**src/rtl/alu_pkg.sv**
```systemverilog
// Operation codes understood by the 8-bit byte alu.
package alu_pkg;

    localparam logic [2:0] ALU_OP_SUM  = 3'd0;
    localparam logic [2:0] ALU_OP_AND  = 3'd1;
    localparam logic [2:0] ALU_OP_OR   = 3'd2;
    localparam logic [2:0] ALU_OP_XOR  = 3'd3;
    localparam logic [2:0] ALU_OP_TEST = 3'd7;

endpackage

```
**src/rtl/alu_word_seq_pkg.sv**
```systemverilog
// Shared types for the word sequencer: word-level operation codes and FSM states.
package alu_word_seq_pkg;

    typedef enum logic [2:0] {
        WSEQ_ADD  = 3'd0,
        WSEQ_SUB  = 3'd1,
        WSEQ_AND  = 3'd2,
        WSEQ_OR   = 3'd3,
        WSEQ_XOR  = 3'd4,
        WSEQ_SLT  = 3'd5,
        WSEQ_SLTU = 3'd6,
        WSEQ_RSVD = 3'd7
    } wseq_op_t;

    typedef enum logic [1:0] {
        ST_IDLE = 2'd0,
        ST_RUN  = 2'd1,
        ST_DONE = 2'd2
    } wseq_state_t;

endpackage

```
**src/rtl/alu_word_seq_flags.sv**
```systemverilog
// Word-level flag and final-result formation from the assembled byte results.
// Purely combinational; the inputs are all registered in the top module, so the
// outputs are stable for as long as the response is held.
module alu_word_seq_flags #(
    parameter int W = 32
) (
    input  logic         a_msb,
    input  logic         b_eff_msb,
    input  logic         r_msb,
    input  logic         carry,
    input  logic [W-1:0] result,
    input  logic         legal,
    input  logic         is_arith,
    input  logic         is_slt,
    input  logic         is_sltu,
    output logic [W-1:0] out_result,
    output logic         out_carry,
    output logic         out_ovf,
    output logic         out_zero
);

    logic ovf_raw;

    // Select the final result and flags by operation class; zero follows the final result.
    always_comb begin
        ovf_raw    = (a_msb ~^ b_eff_msb) & (a_msb ^ r_msb);
        out_result = '0;
        out_carry  = 1'b0;
        out_ovf    = 1'b0;
        if (!legal) begin
            out_result = '0;
        end else if (is_slt) begin
            out_result = {{(W-1){1'b0}}, r_msb ^ ovf_raw};
        end else if (is_sltu) begin
            out_result = {{(W-1){1'b0}}, ~carry};
        end else begin
            out_result = result;
            out_carry  = is_arith & carry;
            out_ovf    = is_arith & ovf_raw;
        end
        out_zero = (out_result == '0);
    end

endmodule

```
**src/rtl/alu_word_seq.sv**
```systemverilog
// Word sequencer: accepts one multi-byte operation, drives the 8-bit alu one
// byte per cycle LSB first with chained carry, and returns the assembled word.
// Optional feature macro: ALU_WORD_SEQ_SLT_EN (adds SLT/SLTU, sequenced as SUB).
// Handshakes: a transfer happens on a rising edge where valid and ready are both
// high; a held response keeps every resp_* output stable until resp_ready.
module alu_word_seq
    import alu_pkg::*;
    import alu_word_seq_pkg::*;
#(
    parameter int WORD_BYTES = 4
) (
    input  logic                    clk,
    input  logic                    nrst,
    input  logic                    req_valid,
    output logic                    req_ready,
    input  logic [2:0]              req_op,
    input  logic [8*WORD_BYTES-1:0] req_a,
    input  logic [8*WORD_BYTES-1:0] req_b,
    output logic                    resp_valid,
    input  logic                    resp_ready,
    output logic [8*WORD_BYTES-1:0] resp_result,
    output logic                    resp_carry,
    output logic                    resp_ovf,
    output logic                    resp_zero,
    output logic                    resp_illegal,
    output logic [7:0]              alu_operand_0,
    output logic [7:0]              alu_operand_1,
    output logic [2:0]              alu_operation,
    output logic                    alu_carry_in,
    output logic                    alu_invert_op_1,
    input  logic [7:0]              alu_result,
    input  logic                    alu_carry_out
);

    localparam int W  = 8 * WORD_BYTES;
    localparam int IW = (WORD_BYTES > 1) ? $clog2(WORD_BYTES) : 1;
    localparam logic [IW-1:0] LAST_IDX = IW'(WORD_BYTES - 1);

    wseq_state_t   state_q, state_d;
    wseq_op_t      op_q, op_d;
    logic [W-1:0]  a_q, a_d;
    logic [W-1:0]  b_q, b_d;
    logic [W-1:0]  res_q, res_d;
    logic [IW-1:0] idx_q, idx_d;
    logic          carry_q, carry_d;

    logic [2:0]    dec_alu_op;
    logic          dec_inv;
    logic          dec_cin0;
    logic          dec_legal;
    logic          dec_arith;
    logic          dec_is_slt;
    logic          dec_is_sltu;

    logic [W-1:0]  fl_result;
    logic          fl_carry;
    logic          fl_ovf;
    logic          fl_zero;

    // Decode the latched word op into alu controls and result-formation class.
    always_comb begin
        dec_alu_op  = ALU_OP_TEST;
        dec_inv     = 1'b0;
        dec_cin0    = 1'b0;
        dec_legal   = 1'b1;
        dec_arith   = 1'b0;
        dec_is_slt  = 1'b0;
        dec_is_sltu = 1'b0;
        case (op_q)
            WSEQ_ADD: begin
                dec_alu_op = ALU_OP_SUM;
                dec_arith  = 1'b1;
            end
            WSEQ_SUB: begin
                dec_alu_op = ALU_OP_SUM;
                dec_inv    = 1'b1;
                dec_cin0   = 1'b1;
                dec_arith  = 1'b1;
            end
            WSEQ_AND: dec_alu_op = ALU_OP_AND;
            WSEQ_OR:  dec_alu_op = ALU_OP_OR;
            WSEQ_XOR: dec_alu_op = ALU_OP_XOR;
`ifdef ALU_WORD_SEQ_SLT_EN
            WSEQ_SLT: begin
                dec_alu_op = ALU_OP_SUM;
                dec_inv    = 1'b1;
                dec_cin0   = 1'b1;
                dec_is_slt = 1'b1;
            end
            WSEQ_SLTU: begin
                dec_alu_op  = ALU_OP_SUM;
                dec_inv     = 1'b1;
                dec_cin0    = 1'b1;
                dec_is_sltu = 1'b1;
            end
`endif
            default: dec_legal = 1'b0;
        endcase
    end

    // Next-state, datapath updates and alu drive for the IDLE/RUN/DONE sequence.
    always_comb begin
        state_d         = state_q;
        op_d            = op_q;
        a_d             = a_q;
        b_d             = b_q;
        res_d           = res_q;
        idx_d           = idx_q;
        carry_d         = carry_q;
        alu_operation   = ALU_OP_TEST;
        alu_operand_0   = 8'h00;
        alu_operand_1   = 8'h00;
        alu_carry_in    = 1'b0;
        alu_invert_op_1 = 1'b0;
        case (state_q)
            ST_IDLE: begin
                if (req_valid) begin
                    state_d = ST_RUN;
                    op_d    = wseq_op_t'(req_op);
                    a_d     = req_a;
                    b_d     = req_b;
                    res_d   = '0;
                    idx_d   = '0;
                    carry_d = 1'b0;
                end
            end
            ST_RUN: begin
                // An illegal op still takes the full slot but leaves the alu idle.
                if (dec_legal) begin
                    alu_operation   = dec_alu_op;
                    alu_operand_0   = a_q[8*idx_q +: 8];
                    alu_operand_1   = b_q[8*idx_q +: 8];
                    alu_invert_op_1 = dec_inv;
                    if (idx_q == '0) begin
                        alu_carry_in = dec_cin0;
                    end else if (dec_alu_op == ALU_OP_SUM) begin
                        alu_carry_in = carry_q;
                    end
                    res_d[8*idx_q +: 8] = alu_result;
                    carry_d             = alu_carry_out;
                end
                idx_d = idx_q + 1'b1;
                if (idx_q == LAST_IDX) begin
                    state_d = ST_DONE;
                end
            end
            ST_DONE: begin
                if (resp_ready) begin
                    state_d = ST_IDLE;
                end
            end
            default: state_d = ST_IDLE;
        endcase
    end

    // State and datapath registers; reset aborts any operation in flight.
    always_ff @(posedge clk or negedge nrst) begin
        if (!nrst) begin
            state_q <= ST_IDLE;
            op_q    <= WSEQ_ADD;
            a_q     <= '0;
            b_q     <= '0;
            res_q   <= '0;
            idx_q   <= '0;
            carry_q <= 1'b0;
        end else begin
            state_q <= state_d;
            op_q    <= op_d;
            a_q     <= a_d;
            b_q     <= b_d;
            res_q   <= res_d;
            idx_q   <= idx_d;
            carry_q <= carry_d;
        end
    end

    alu_word_seq_flags #(
        .W (W)
    ) u_flags (
        .a_msb      (a_q[W-1]),
        .b_eff_msb  (b_q[W-1] ^ dec_inv),
        .r_msb      (res_q[W-1]),
        .carry      (carry_q),
        .result     (res_q),
        .legal      (dec_legal),
        .is_arith   (dec_arith),
        .is_slt     (dec_is_slt),
        .is_sltu    (dec_is_sltu),
        .out_result (fl_result),
        .out_carry  (fl_carry),
        .out_ovf    (fl_ovf),
        .out_zero   (fl_zero)
    );

    // Handshake and response outputs; everything is quiet outside DONE and while in reset.
    always_comb begin
        req_ready    = nrst & (state_q == ST_IDLE);
        resp_valid   = (state_q == ST_DONE);
        resp_result  = resp_valid ? fl_result : '0;
        resp_carry   = resp_valid & fl_carry;
        resp_ovf     = resp_valid & fl_ovf;
        resp_zero    = resp_valid & fl_zero;
        resp_illegal = resp_valid & ~dec_legal;
    end

endmodule

```
**config.mk**
```make
export PLATFORM = asap7
export DESIGN_NAME = alu_word_seq
export DESIGN_NICKNAME = d
export VERILOG_FILES = /design/src/rtl/alu_pkg.sv /design/src/rtl/alu_word_seq_pkg.sv /design/src/rtl/alu_word_seq_flags.sv /design/src/rtl/alu_word_seq.sv
export SDC_FILE = /design/constraint.sdc
export NUM_CORES = 1
export LEC_CHECK = 0
export BUFFER_PORTS_ARGS = -buffer_cell BUFx4_ASAP7_75t_R
export CAP_MARGIN = 0
export CORE_AREA = 2 2 16.2 16.4
export CORNER = TC
export CTS_CLUSTER_SIZE = 10
export DETAILED_ROUTE_END_ITERATION = 8
export DIE_AREA = 0 0 18.2 18.4
export GPL_TIMING_DRIVEN = 0
export PLACE_DENSITY_LB_ADDON = 0.05
export SYNTH_ARGS = -nofsm -noshare
export SYNTH_HDL_FRONTEND = slang
export SYNTH_SLANG_ARGS = --single-unit
```
**constraint.sdc**
```tcl
# times in ps, capacitances in fF
create_clock -name clk -period 885 [get_ports clk]
set_clock_uncertainty 20 [all_clocks]
set_input_delay 221.25 -clock clk [delete_from_list [all_inputs] [get_ports clk]]
set_output_delay 221.25 -clock clk [all_outputs]
set_load 5 [all_outputs]
```
==> impl_metrics.csv <==
group,metric,value,unit
timing,setup-violations-final,0,
timing,rsz0062_at_grt,"no",
cts,post_cts.resized_instances,0,
timing,fmax,1.733,GHz
timing,fin_tns_setup,0,ps
power,power_density,7916,nW/um^2
timing,hold_viol,0,
route,m4WireLength,221,um
worst_setup_path,worst-r2r-cell-count,5,
worst_setup_path,critical_path.endpoint_type,"output port",
grt,grt_pass1_wl,3284,um
final_layout,share_of_final_layout_standard_cells_stronger_than_drive_strength_1,0.3673,
floorplan,dieWidth,18.20,um
cts,cts_max_level,3,
route,vias_per_cell,6.779,
yosys,synth.ff_latch_count,104,
cts,cts_hold_buf,0,
grt,grt_overflow,0,
worst_setup_path,critPathKind,"reg -> out",
cts,worst_skew_pair.late_latency,67,ps
grt,grt_use_total,0.07778,
floorplan,floorplan.rows,52,
route,wl_m3,1025,um
timing,maxSlewHeadroom,0.8004,
power,power.total,816.5,uW
cts,ctsLongestPathBuffers,2,
cts,tritoncts,"built",
route,wl,2183,um
cts,num_clock_sinks,104,
placed_design,gp_congestion,0.5804,
grt,vias_in_the_first_global_route,5893,
run,max_cap_viol_count,0,
route,route.vias.total,6223,
route,top_layer_used,"M5",
yosys,gate_count_of_the_mapped_netlist,555,
worst_hold_path,timing.hold.worst.class,"reg -> reg",
floorplan,die_h,18.40,um
placed_design,dpl.hpwl,1686,um
power,leakage,0.07795,uW
worst_setup_path,crit_fanout,10,
yosys,yosysUniqueCellTypes,28,
final_layout,num_antenna_cells,0,
worst_setup_path,timing.critical_path.to,"alu_operand_0[0]",
worst_setup_path,timing.critical_path.from_type,"flip-flop",
route,number_of_iterations_in_the_first_detailed_routing_pass,4,
route,ant_nets,0,
outcome,outcome,"finished, final reports clean",
floorplan,floorplan.die_area,334.9,um^2
cts,cts_root_buf,"BUFx4",
cts,tritoncts.num_buffers,9,
worst_setup_path,setup.worst_path.start,"op_q[0]",
yosys,postSynthAreaPerCell,0.1422,um^2
yosys,cell_area_synth,78.91,um^2
route,wire_per_inst,2.378,um
cts,clkTransAtPathRegs,30,ps
placed_design,buffers_added_on_ports,138,
route,routedLengthm2,836,um
floorplan,io_pins,139,
route,drc,0,
route,initialDrtViolationCount,147,
floorplan,initial_core_util,0.3972,
final_layout,final_net_count,889,
worst_setup_path,crit_arrival,336,ps
yosys,yosys_warnings,1,
grt,pin_count_of_the_biggest_net_entering_global_routing,106,
worst_setup_path,timing.rr.start,"state_q[1]",
final_layout,area_delta_synth_final,30.73,%
timing,max_slew.worst_pin.slew,63.88,ps
worst_setup_path,cp_data_required_time,644,ps
timing,timing_max_transition_violations_final,0,
worst_setup_path,worstReg2RegEnd,"b_q[21]",
worst_setup_path,rrSetupSlack,616,ps
timing,hold-worst-slack,48.59,ps
timing,final_period_minus_worst_setup_slack,577.1,ps
timing,final.period_utilization,0.6520,
yosys,synth-seq-area-share,0.4996,
cts,cts_post_setup_buffers_inserted,0,
power,ir_worst_vdd,0.001742,V
floorplan,coreArea,198.6,um^2
-- area by class of cell --
type	instances	area, um^2
fillers	1124	95.48
flip-flops and latches	104	39.42
multi-input cells	330	31.94
repair buffers	140	14.96
tie cells	104	4.549
plain buffers	43	4.097
inverters	77	3.397
well taps	104	3.033
clock buffers	13	1.473
clock inverters	3	0.2770
-- stage by stage --
step | std cells | instance area, um^2 | util | worst slack [ps]
3_5_place_dp | 900 | 100.5 | 0.5061 | 223.7
2_1_floorplan | 658 | 83.41 | - | 381.3
6_report | 918 | 103.2 | 0.5193 | 307.9
3_3_place_gp | 900 | 100.5 | 0.5061 | 221.9
5_1_grt | 918 | 103.2 | 0.5193 | 291.3
4_1_cts | 916 | 102.3 | 0.5149 | 225.1
-- layer usage --
metal  global-route usage  vias up
M5                0.02613        0
M7                      0        -
M1                      -     2289
M4                0.02610       92
M2                 0.1789     3422
M6                      0        0
M3                 0.1504      420
-- worst max-delay path, stage by stage (launching register included) --
cell and delay [ps]:
DFFASRHQNx1 83, AO21x2 49, AND3x4 39, BUFx6f 23, BUFx12f 21, OA21x2 19, BUFx4 31
-- cell usage in the layout, fill, tap and decap left out, types with 2 or more instances in the layout --
master and instances:
AND2x2 40, AND3x1 34, AND4x1 10, AND5x1 4, AO21x1 74, AO32x1 33
BUFx10 2, BUFx2 23, BUFx24 2, BUFx3 10, BUFx4 147, BUFx4f 6
BUFx6f 5, DFFASRHQNx1 104, INVx1 76, INVx3 2, NAND2x1 37, NOR2x1 34
OA211x2 34, OA21x2 20, OR3x1 2, TIEHIx1 104
-- worst min path at each step --
| stage | start | endpoint | slack [ps] | cells after the start |
|---|---|---|---|---|
| 4_1_cts | b_q[24] | b_q[24] | 49 | 2 |
| 6_report | b_q[27] | b_q[27] | 49 | 2 |
| 2_1_floorplan | b_q[16] | b_q[16] | 48 | 2 |
| 3_3_place_gp | b_q[24] | b_q[24] | 49 | 2 |
| 5_1_grt | b_q[19] | b_q[19] | 50 | 2 |
| 3_5_place_dp | b_q[16] | b_q[16] | 50 | 2 |
-- synthesized netlist by cell type --
cell type | count | area (um^2)
DFFASRHQNx1 | 104 | 39.42
INVx1 | 76 | 3.324
AO21x1 | 74 | 6.474
AND2x2 | 40 | 3.499
NAND2x1 | 37 | 3.237
AND3x1 | 34 | 2.974
NOR2x1 | 34 | 2.974
OA211x2 | 34 | 3.966
AO32x1 | 33 | 3.849
BUFx2 | 21 | 1.531
OA21x2 | 20 | 2.041
AND4x1 | 10 | 1.021
BUFx3 | 10 | 0.8748
BUFx4f | 6 | 0.6998
BUFx6f | 5 | 0.7290
AND5x1 | 4 | 0.4666
OR3x1 | 2 | 0.1750
AND3x4 | 1 | 0.2041
AO211x2 | 1 | 0.2333
AO21x2 | 1 | 0.1021
AOI211x1 | 1 | 0.1750
BUFx12f | 1 | 0.2624
INVx3 | 1 | 0.07290
NAND3x1 | 1 | 0.1604
OAI22x1 | 1 | 0.1458
OR2x2 | 1 | 0.08748
TIEHIx1 | 1 | 0.04374
XNOR2x2 | 1 | 0.1604
-- state kept, by name (all words and copies together), names as in the netlist --
register  cells
a_q          32
b_q          32
res_q        32
op_q          3
idx_q         2
state_q       2
carry_q       1
-- cell families after synthesis --
kind of cell / share of synthesized area
xor+xnor: 0.002033
compound gates: 0.2153
other cells: 0.0005543
buf+inv: 0.09497
flops: 0.4996
simple gates: 0.1875
-- report_power, final --
part / internal [uW] / switching [uW] / total (uW)
combinational: 227 / 246 / 473
clock: 31.9 / 46.9 / 78.8
sequential: 225 / 39.9 / 265
Power figures use the tool's default switching activity.
